--- src/rtl/pipe_skid_reg_pkg.sv ---
// pipe_skid_reg_pkg: shared pipeline state encodings, where occupancy equals the state value
package pipe_skid_reg_pkg;
  typedef enum logic [1:0] {
    EMPTY = 2'd0,
    ONE   = 2'd1,
    TWO   = 2'd2
  } state_t;
endpackage

--- src/rtl/pipe_skid_reg.sv ---
// pipe_skid_reg: two-entry skid register with fully registered handshake outputs
module pipe_skid_reg
  import pipe_skid_reg_pkg::*;
#(
  parameter int WIDTH = 32
) (
  input  logic             clk,
  input  logic             reset,
  input  logic             flush,
  input  logic             in_valid,
  output logic             in_ready,
  input  logic [WIDTH-1:0] in_data,
  output logic             out_valid,
  input  logic             out_ready,
  output logic [WIDTH-1:0] out_data,
  output logic [1:0]       occupancy
);
  state_t state, state_nxt;
  logic [WIDTH-1:0] main_q, skid_q;
  logic load_main, load_skid, main_from_skid;
  logic in_fire, out_fire;
  assign in_ready  = state != TWO;
  assign out_valid = state != EMPTY;
  assign out_data  = main_q;
  assign occupancy = state;
  assign in_fire   = in_valid & in_ready;
  assign out_fire  = out_valid & out_ready;
  // next state and register load enables; flush overrides every transition and load
  always_comb begin
    state_nxt      = state;
    load_main      = 1'b0;
    load_skid      = 1'b0;
    main_from_skid = 1'b0;
    case (state)
      EMPTY: begin
        load_main = in_fire;
        state_nxt = in_fire ? ONE : EMPTY;
      end
      ONE: begin
        load_main = in_fire & out_fire;
        load_skid = in_fire & ~out_fire;
        state_nxt = (in_fire & ~out_fire) ? TWO : (~in_fire & out_fire) ? EMPTY : ONE;
      end
      TWO: begin
        load_main      = out_fire;
        main_from_skid = 1'b1;
        state_nxt      = out_fire ? ONE : TWO;
      end
      default: state_nxt = EMPTY;
    endcase
    if (flush) begin
      state_nxt = EMPTY;
      load_main = 1'b0;
      load_skid = 1'b0;
    end
  end
  // state register
  always_ff @(posedge clk) begin
    if (reset) state <= EMPTY;
    else state <= state_nxt;
  end
  // data registers; flush leaves contents untouched, only reset clears them
  always_ff @(posedge clk) begin
    if (reset) begin
      main_q <= '0;
      skid_q <= '0;
    end else begin
      if (load_main) main_q <= main_from_skid ? skid_q : in_data;
      if (load_skid) skid_q <= in_data;
    end
  end
endmodule

--- config.mk ---
export PLATFORM = asap7
export DESIGN_NAME = pipe_skid_reg
export DESIGN_NICKNAME = d
export VERILOG_FILES = /design/src/rtl/pipe_skid_reg_pkg.sv /design/src/rtl/pipe_skid_reg.sv
export SDC_FILE = /design/constraint.sdc
export NUM_CORES = 1
export LEC_CHECK = 0
export BUFFER_PORTS_ARGS = -buffer_cell BUFx2_ASAP7_75t_R
export CORE_ASPECT_RATIO = 1.25
export CORE_MARGIN = 1
export CORE_UTILIZATION = 60
export CORNER = BC
export DETAILED_ROUTE_END_ITERATION = 10
export HOLD_SLACK_MARGIN = 5.0
export PLACE_DENSITY = 0.89
export SLEW_MARGIN = 10
export SYNTH_ARGS = -nofsm -noshare
export SYNTH_HDL_FRONTEND = slang
export SYNTH_SLANG_ARGS = --single-unit
export TNS_END_PERCENT = 5
--- constraint.sdc ---
# times in ps, capacitances in fF
create_clock -name clk -period 370 [get_ports clk]
set_clock_uncertainty 5 [all_clocks]
set_input_delay 18.5 -clock clk [delete_from_list [all_inputs] [get_ports clk]]
set_output_delay 18.5 -clock clk [all_outputs]
set_load 1 [all_outputs]
# Word level (Yosys, flattened, before mapping)
# Cells that the tools add are included.
# classes
eq_ne,3
mux,11
n_bitwise,7
n_reduce_logical,3
# op_table
cell,n
two-way mux 32 bit,1
two-way mux 1 bit,6
one-hot mux 2 bit (3 select lines),1
bitwise AND 1 bit,5
two-way mux 2 bit,2
one-hot mux 1 bit (3 select lines),1
"equality test 2 x 1 -> 1 bit, second input constant",1
"equality test 2 bit, second input constant",1
zero test 2 bit,1
"!= test 2 bit, second input constant",1
inverter 1 bit,2
nonzero test 2 bit,1
OR reduction 2 bit,1
# totals
regBits,66
inputBits,37
out_inout_bits,36
elab_cells,27

# Longest topological paths before layout
# Gate-level depths: netlist of run 1.
# logic_depth
ltp_word,7
mapped_depth,6
ltp_nobuf,4

# Worst setup path before layout of run 1
# No wires, ideal clock.
# synth_path
path_type,reg-to-reg
start,"register state[1], in the netlist occupancy[1]"
end,"register main_q[13], in the netlist out_data[13]"
setup_time_ps,15.0
t_arrival_ps,157.1
t_required_ps,350.0
setup_slack_ps,192.9
path_stages_with_launch,6
period_less_slack_ps,177.1
path_cell_list,DFFHQNx1 > OA211x2 > AOI21x1 > BUFx3 > OA211x2 > AO21x2
# synth_between
elab_chain_len,5
# synth_rtl
element,line_no,text
"start, declared",pipe_skid_reg.sv:18,"state_t state, state_nxt;"
"start signal, assigned",pipe_skid_reg.sv:60,else state <= state_nxt;
!= test 2 bit / nonzero test 2 bit (equally long branches),"pipe_skid_reg.sv:22, pipe_skid_reg.sv:23",
bitwise AND 1 bit (on tied branches),"pipe_skid_reg.sv:26, pipe_skid_reg.sv:27",
bitwise AND 1 bit,pipe_skid_reg.sv:40,load_main = in_fire & out_fire;
one-hot mux 1 bit (3 select lines),pipe_skid_reg.sv:34,case (state)
two-way mux 1 bit,pipe_skid_reg.sv:51,if (flush) begin
"end signal, assigned",pipe_skid_reg.sv:68,if (load_main) main_q <= main_from_skid ? skid_q : in_data;
"end, declared",pipe_skid_reg.sv:19,"logic [WIDTH-1:0] main_q, skid_q;"
# Parallel ways exist; a longest one is shown, timed or not.
# A chain may end at the register's enable or synchronous reset.

# Worst setup path after layout of run 1
# layout_path
start,"register state[1], in the netlist occupancy[1]"
end,output in_ready
# layout_between
elab_chain_len,1
# layout_rtl
element,line_no,text
!= test 2 bit,pipe_skid_reg.sv:22,assign in_ready = state != TWO;
"end, declared",pipe_skid_reg.sv:11,"output logic in_ready,"
# No other way between the ends.

==> flow_metrics.py, run 1 <==
metrics = {
    "drt": {
        "drc_errors": 0,
        "routed_via_density": 6.73,
        "avgRoutedWirePerCell_um": 1.65,
        "routed_wl_um": 949,
        "dr.pass1.iters": 4,
        "ant_nets": 0,
        "vias": 3862,
        "drtIter0Drc": 112,
    },
    "power_and_ir_drop": {
        "switchingPower_uw": 141,
        "pwr-share-comb_pct": 17.0,
        "peakVddDrop_mv": 2.33,
        "p_seq_share_pct": 52.0,
        "clkPwrFrac_pct": 31.0,
        "power_density_nw_per_um2": 9520,
        "swShare_pct": 25.7,
        "p_leak_nw": 35.5,
        "p_int_uw": 407,
        "power.total_uw": 548,
    },
    "clock_network": {
        "path_clk_slew_ps": 24,
        "cts_root_buf": "BUFx2",
        "numCtsBuffers": 9,
        "clk_path_buf_depth": 2,
        "htree_num_levels": 3,
        "post_cts_resized": 0,
        "clock-sinks": 66,
        "clk_latency_ps": 46,
        "postCtsSetupBuffers": 0,
        "ctsHoldBuffers": 67,
        "cts_tree": "done",
    },
    "die": {
        "num_io_pins": 73,
        "die_area_um2": 117,
        "die_h_um": 11.9,
        "die_w_um": 9.89,
        "start_util_pct": 61.4,
        "row_count": 36,
        "core-area_um2": 76.1,
    },
    "placed_design": {
        "post_dp_cell_area_um2": 51.3,
        "io_buffers": 72,
        "pre_cts_ws_ps": 97.4,
        "hpwlAfterDp_um": 545,
        "placed_cells": 491,
        "place.gp.congestion": 0.516,
    },
    "sta": {
        "worstMarginPinSlew_ps": 177,
        "slew_viol_final": 0,
        "max_clock_freq_ghz": 3.20,
        "slew_headroom_pct": 44.7,
        "rsz0062_at_grt": "false",
        "finalSetupViolCount": 0,
        "setup_slack_ps": 57.0,
        "final_hold_viol_count": 0,
        "whs_ps": 8.08,
        "period_minus_slack_ps": 313,
        "fin_tns_setup_ps": 0,
        "period_share_pct": 84.6,
    },
    "synthesis": {
        "syn_area_um2": 46.7,
        "ys_seq_area_share_pct": 41.2,
        "synth_cells": 380,
        "yosys.area.top_type": "DFFHQNx1",
        "ys_top_cells_by_count": "97 x OA211x2, 68 x INVx1, 66 x DFFHQNx1, 62 x AO21x1, 36 x NAND2x1",
        "synthMostInstantiatedCell": "OA211x2",
        "synth_top_cell_area_share_pct": 41.2,
        "ys_ff_latch": 66,
        "ys_warn_count": 1,
        "async_flop_share_pct": 0,
        "synth_area_leaders": "DFFHQNx1 41%, OA211x2 24%, AO21x1 12%",
        "ys_types": 19,
        "syn_nets": 417,
        "syn_avg_cell_area_um2": 0.123,
        "synthFlopType": "DFFHQNx1",
    },
    "critical_path": {
        "path_max_fanout": 36,
        "cp-start-kind": "flip-flop",
        "rr_worst_depth": 4,
        "critPathRequiredTime_ps": 347,
        "end_kind": "output port",
        "crit_arrival_ps": 289,
        "critPathKind": "flip-flop to output port",
    },
    "global_route": {
        "grt_max_degree": 99,
        "grt_pass1_vias": 3678,
        "grt_overflow": 0,
        "grt_usage_pct": 10.3,
        "grt_pass1_wl_um": 1570,
    },
    "cells_and_area": {
        "fin_util_pct": 75.7,
        "layoutNonFillerInstCount": 574,
        "drive_gt1_share_pct": 52.6,
        "syn_to_final_growth_pct": 23.4,
        "antenna_cells": 0,
        "fill_cells": 368,
        "finalNetCount": 534,
        "final_cell_area_um2": 57.6,
    },
    "status": {
        "status": "completed",
    },
    "min_path": {
        "hp-class": "primary input to flip-flop",
        "holdPathStages": 5,
    },
    "run": {
        "maxCapViolCount": 0,
    },
}
## flip-flops by register name, summed over array words and instances (netlist names)
register   count
out_data      32
skid_q        32
occupancy      2
## final timing paths
check          startpoint      endpoint  slack, ps
max          occupancy[1]      in_ready         57
max reg2reg  occupancy[1]  out_data[13]         92
min reg2reg    skid_q[12]    skid_q[12]         52
min              in_valid  occupancy[0]          8
## cell usage in the layout, fill, tap and decap left out, drive strengths merged
cell type  Yosys  routed
AND2           1       1
AND3           1       1
AND4           1       1
AO21          65      65
AOI21          1       1
BUF           37     158
DFFHQN        66      66
INV           69      70
NAND2         36      36
NOR2           1       1
OA21           1       1
OA211         97      97
OAI21          2       2
OR3            1       1
OR4            1       1
## kinds of logic (layout without fill, tap and decap cells)
kind of cell | Yosys count | count (layout) | share of synthesized area (%)
AOI/OAI and AO/OA | 166 | 166 | 37.5
buffers and inverters | 106 | 228 | 13.3
DFF | 66 | 66 | 41.2
and+or+nand+nor | 42 | 42 | 8.05
## cell type report
| type | instances | area (um2) | share of cell area [%] |
|---|---|---|---|
| timing repair buffer | 143 | 10.5 | 18.3 |
| clock buffer | 15 | 1.34 | 2.33 |
| multi-input combinational | 208 | 21.3 | 36.9 |
| clock inverter | 1 | 0.0729 | 0.127 |
| sequential | 66 | 19.2 | 33.4 |
| tap | 72 | 2.10 | 3.64 |
| inverter | 69 | 3.03 | 5.26 |
## critical path: stages (launching register included)
cell	delay (ps)
DFFHQNx1	54
INVx2	45
NAND2x1	104
BUFx2	32
## power groups by stage
| stage | registers [mW] | logic [mW] | clock network, mW |
|---|---|---|---|
| finish | 0.285 | 0.0930 | 0.170 |
| global route | 0.286 | 0.0970 | 0.179 |
| CTS | 0.285 | 0.0924 | 0.170 |
| detailed placement | 0.296 | 0.0769 | 0 |
| global placement | 0.296 | 0.0763 | 0 |
| floorplan | 0.294 | 0.0594 | 0 |
## routing by layer
layer	routed length (um)	global-route usage (%)	vias to the layer above
M7	0	0	-
M6	0	0	0
M5	50	4.58	0
M4	107	3.91	55
M3	474	21.6	274
M2	317	20.1	1993
M1	-	-	1540
(Power assumes the default switching activity.)
==> run 2: changes to the inputs <==
Settings changed: CORE_UTILIZATION 60 to 50, PLACE_DENSITY 0.89 to 0.79.
Clock period 370 ps to 250 ps, I/O delays scaled along.
==> run 2 against run 1 <==
Combinational power rose by 56%. First-iteration DRC count up 46%. Utilization down 8.1 points. Setup slack worse by 28 ps. Global-route usage shrank 0.88 points. Non-clock buffer count increased by 40. Critical path type unchanged. Largest cell class unchanged. Largest power group unchanged.
==> flow_metrics.py, run 2 (synthesis results as in run 1) <==
metrics = {
    "status": {
        "status": "completed",
    },
    "run": {
        "maxCapViolCount": 0,
    },
    "critical_path": {
        "end_kind": "output port",
        "path_buf_inv": 3,
        "crit_arrival_ps": 203,
        "worst_r2r_startpoint": "occupancy[1]",
        "cp_slowest_cell": "DFFHQNx1",
        "cp_common_cell": "BUFx3",
        "cpLargestDelayFamily": "buffers and inverters",
        "cp_cell_sequence": "BUFx3 -> NAND2x1 -> BUFx3 -> BUFx2",
        "critPathRequiredTime_ps": 233,
        "path_max_fanout": 26,
        "cp-start-kind": "flip-flop",
        "startpoint": "occupancy[0]",
        "slowest_delay_ps": 48,
        "critPathKind": "flip-flop to output port",
    },
    "sta": {
        "fin_tns_setup_ps": 0,
        "max_clock_freq_ghz": 4.53,
        "period_minus_slack_ps": 221,
        "final_hold_viol_count": 0,
        "period_share_pct": 88.3,
        "worstMarginPinSlew_ps": 90.7,
        "slew_headroom_pct": 71.7,
        "slew_viol_final": 0,
        "rsz0062_at_grt": "false",
        "finalSetupViolCount": 0,
    },
    "drt": {
        "ant_nets": 0,
        "dr.pass1.iters": 4,
        "avgRoutedWirePerCell_um": 1.63,
        "drtIter0Drc": 164,
        "vias": 4067,
        "m4_length_um": 108,
        "drc_errors": 0,
        "routed_via_density": 6.57,
        "wl_m3_um": 512,
        "routed_wl_um": 1010,
        "wl_m2_um": 354,
    },
    "cells_and_area": {
        "drive_gt1_share_pct": 56.0,
        "fill_cells": 502,
        "multi_input_area_um2": 21.3,
        "layout_common_cells": "183 x BUFx2, 97 x OA211x2, 68 x INVx1",
        "syn_to_final_growth_pct": 30.9,
        "layout_commonest_cell": "BUFx2",
        "finalNetCount": 574,
        "final_cell_area_um2": 61.1,
        "antenna_cells": 0,
        "seq_area_um2": 19.2,
    },
    "global_route": {
        "m2_usage_pct": 20.0,
        "grt_usage_pct": 9.38,
        "grt_pass1_vias": 3915,
        "grt_overflow": 0,
        "grt.m3_usage_pct": 19.2,
        "grt_pass1_wl_um": 1680,
        "use_m4_pct": 3.52,
        "top_usage_layer": "M2",
        "grt_max_degree": 99,
    },
    "clock_network": {
        "cts_tree": "done",
        "path_clk_slew_ps": 23,
        "clk_latency_ps": 46,
        "cts_root_buf": "BUFx2",
        "postCtsSetupBuffers": 0,
        "clock-sinks": 66,
        "ctsHoldBuffers": 101,
        "clk_path_buf_depth": 2,
        "post_cts_resized": 0,
        "htree_num_levels": 3,
        "numCtsBuffers": 9,
    },
    "placed_design": {
        "place.gp.congestion": 0.540,
        "post_dp_cell_area_um2": 52.1,
        "io_buffers": 72,
        "hpwlAfterDp_um": 591,
    },
    "power_and_ir_drop": {
        "power_density_nw_per_um2": 14100,
        "peakVddDrop_mv": 4.96,
        "p_leak_nw": 39.0,
    },
    "die": {
        "die_w_um": 10.6,
        "num_io_pins": 73,
        "core-area_um2": 90.4,
        "die_area_um2": 136,
        "die_h_um": 12.8,
        "start_util_pct": 51.7,
        "row_count": 39,
    },
    "min_path": {
        "min-delay-start": "in_valid",
        "hp-class": "primary input to flip-flop",
    },
}
## run 2: through the flow
step / worst slack, ps / hold slack, ps / utilization, % / total power, mW / instances
2_1_floorplan: 72.9 / 12.0 / - / 0.523 / 380
3_3_place_gp: 35.7 / 30.9 / 57.7 / 0.553 / 503
3_5_place_dp: 30.7 / 31.2 / 57.7 / 0.554 / 503
4_1_cts: 29.5 / 10.1 / 67.6 / 0.860 / 619
5_1_grt: 19.2 / 9.17 / 67.6 / 0.881 / 619
6_report: 29.2 / 11.8 / 67.6 / 0.859 / 619
## run 2: worst register-to-register path, stage by stage, from the launching register on
cell and delay, ps:
DFFHQNx1 53, OA211x2 38, AOI21x1 34, NOR2x2 54, AO21x2 34
## run 2: metal layers
metal / vias to the layer above / share of wire [%]
M7: - / 0
M6: 0 / 0
M5: 2 / 3.4
M4: 53 / 11
M3: 256 / 51
M2: 2137 / 35
M1: 1619 / -
## run 2: final timing paths
kind                  endpoint  slack (ps)  cells past startpoint
setup / recovery      in_ready          29                      4
hold / removal    occupancy[0]          12                      6
setup reg to reg  out_data[13]          32                      4
hold reg to reg   out_data[18]          61                      3
## run 2: cell type report
type,count,share of cell area (%)
clock buffers,15,2.72
inverters,69,4.96
multi-input cells,208,34.8
flip-flops and latches,66,31.5
well taps,78,3.72
repair buffers,183,22.3
## run 2: where the power goes
part           switching [mW]  internal [mW]  total, mW
combinational          0.0630         0.0820      0.145
sequential            0.00556          0.414      0.420
clock                   0.142          0.152      0.294
==> run 3: changes to the inputs <==
Settings changed: PLACE_DENSITY 0.79 to 0.89.
==> run 3 against run 2 <==
Non-clock buffer count stayed put. Clock-buffer cell count down 1. Register-to-register slack got worse by 7 ps. Sequential cell count unchanged. Utilization down 0.65 points. Final area shrank 0.95%. Setup slack worse by 13 ps. Power fell by 9.4%. Hold slack lost 4.5 ps. Combinational power up 3%. Cell count fell by 0.16%. Clock power decreased by 29%. Largest power group unchanged.
==> flow_metrics.py, run 3 (synthesis results as in run 1) <==
metrics = {
    "sta": {
        "fin_tns_setup_ps": 0,
        "rsz0062_at_grt": "false",
        "period_share_pct": 93.4,
        "finalSetupViolCount": 0,
        "slew_viol_final": 0,
        "period_minus_slack_ps": 234,
        "final_hold_viol_count": 0,
        "setup_slack_ps": 16.4,
        "slew_headroom_pct": 58.4,
        "worstMarginPinSlew_ps": 133,
        "max_clock_freq_ghz": 4.28,
    },
    "clock_network": {
        "htree_num_levels": 3,
        "clock-sinks": 66,
        "clk_latency_ps": 45,
        "clk_path_buf_depth": 2,
        "cts_root_buf": "BUFx2",
        "numCtsBuffers": 9,
        "path_clk_slew_ps": 22,
        "cts_tree": "done",
    },
    "critical_path": {
        "path_max_fanout": 35,
        "rr_worst_depth": 4,
        "critPathKind": "flip-flop to output port",
        "end_kind": "output port",
        "cp-start-kind": "flip-flop",
        "crit_arrival_ps": 216,
        "critPathRequiredTime_ps": 233,
    },
    "power_and_ir_drop": {
        "pwr-share-comb_pct": 19.1,
        "power.total_uw": 778,
        "power_density_nw_per_um2": 12800,
        "clkPwrFrac_pct": 26.9,
        "p_int_uw": 577,
        "swShare_pct": 25.8,
        "p_seq_share_pct": 54.0,
        "switchingPower_uw": 201,
        "p_leak_nw": 38.0,
        "peakVddDrop_mv": 4.30,
    },
    "cells_and_area": {
        "fill_cells": 426,
        "finalNetCount": 574,
        "layout_common_cells": "185 x BUFx2, 97 x OA211x2, 68 x INVx1",
        "drive_gt1_share_pct": 55.9,
        "antenna_cells": 0,
        "layout_commonest_cell": "BUFx2",
        "final_cell_area_um2": 60.6,
        "syn_to_final_growth_pct": 29.7,
    },
    "drt": {
        "dr.pass1.iters": 4,
        "drc_errors": 0,
        "vias": 3996,
        "avgRoutedWirePerCell_um": 1.63,
        "drtIter0Drc": 121,
        "ant_nets": 0,
        "routed_via_density": 6.47,
        "routed_wl_um": 1010,
    },
    "die": {
        "die_area_um2": 136,
        "die_h_um": 12.8,
        "start_util_pct": 51.7,
        "row_count": 39,
        "core-area_um2": 90.4,
        "num_io_pins": 73,
        "die_w_um": 10.6,
    },
    "global_route": {
        "grt_overflow": 0,
        "grt_pass1_wl_um": 1610,
        "grt_usage_pct": 9.03,
        "grt_max_degree": 65,
        "grt_pass1_vias": 3772,
    },
    "placed_design": {
        "place.gp.congestion": 0.537,
        "pre_cts_ws_ps": 32.0,
        "io_buffers": 72,
        "post_dp_cell_area_um2": 52.2,
        "hpwlAfterDp_um": 605,
    },
    "min_path": {
        "holdPathStages": 4,
        "hp-class": "primary input to flip-flop",
    },
    "run": {
        "maxCapViolCount": 0,
    },
    "status": {
        "status": "completed",
    },
}
## run 3: cell types whose count changed in the layout (fill, tap and decap cells not counted)
cell and change:
BUFx12 -3, BUFx2 +2, BUFx3 +1, BUFx4f -1
## run 3: worst paths after layout
kind / endpoint / from / slack (ps)
setup / recovery: in_ready / occupancy[1] / 16
hold / removal: skid_q[23] / in_data[23] / 7
setup reg to reg: out_data[15] / occupancy[1] / 25
hold reg to reg: skid_q[26] / skid_q[26] / 52
## run 3: metrics by stage
stage / util (%) / std cells / hold slack, ps
after global placement: 57.7 / 504 / 31.0
after CTS: 66.0 / 606 / 5.10
after detailed placement: 57.7 / 504 / 31.2
after global routing: 67.0 / 618 / 5.00
after floorplan: - / 380 / 12.0
final: 67.0 / 618 / 7.29
## run 3: layout make-up
type,count,area [um2],area share (%)
multi-input cells,208,21.3,35.1
inverters,69,3.03,5.01
clock buffers,14,1.06,1.76
flip-flops and latches,66,19.2,31.8
repair buffers,183,13.7,22.6
well taps,78,2.27,3.76
## run 3: what timing repair did
action	CTS	global route
endpoints found under the hold margin	34	12
setup buffers	0	0
hold buffers	88	12
gates resized for setup	0	0
## run 3: critical path, stage by stage, from the launching register on
cell and delay (ps):
DFFHQNx1 54, INVx2 10, BUFx3 36, NAND2x1 22, BUFx3 26, BUFx2 18
## run 3: routing by layer
metal,global-route usage [%],up-vias,routed length [um]
M1,-,1618,-
M2,17.3,2008,321
M3,19.5,308,518
M4,3.49,62,117
M5,3.52,0,47
M6,0,0,0
M7,0,-,0
## run 3: power by group through the flow
| stage | logic (mW) | clock network, mW | registers (mW) |
|---|---|---|---|
| after floorplan | 0.0879 | 0 | 0.436 |
| after global placement | 0.117 | 0 | 0.436 |
| after detailed placement | 0.119 | 0 | 0.436 |
| after CTS | 0.144 | 0.210 | 0.420 |
| after global routing | 0.155 | 0.221 | 0.421 |
| final | 0.149 | 0.209 | 0.420 |
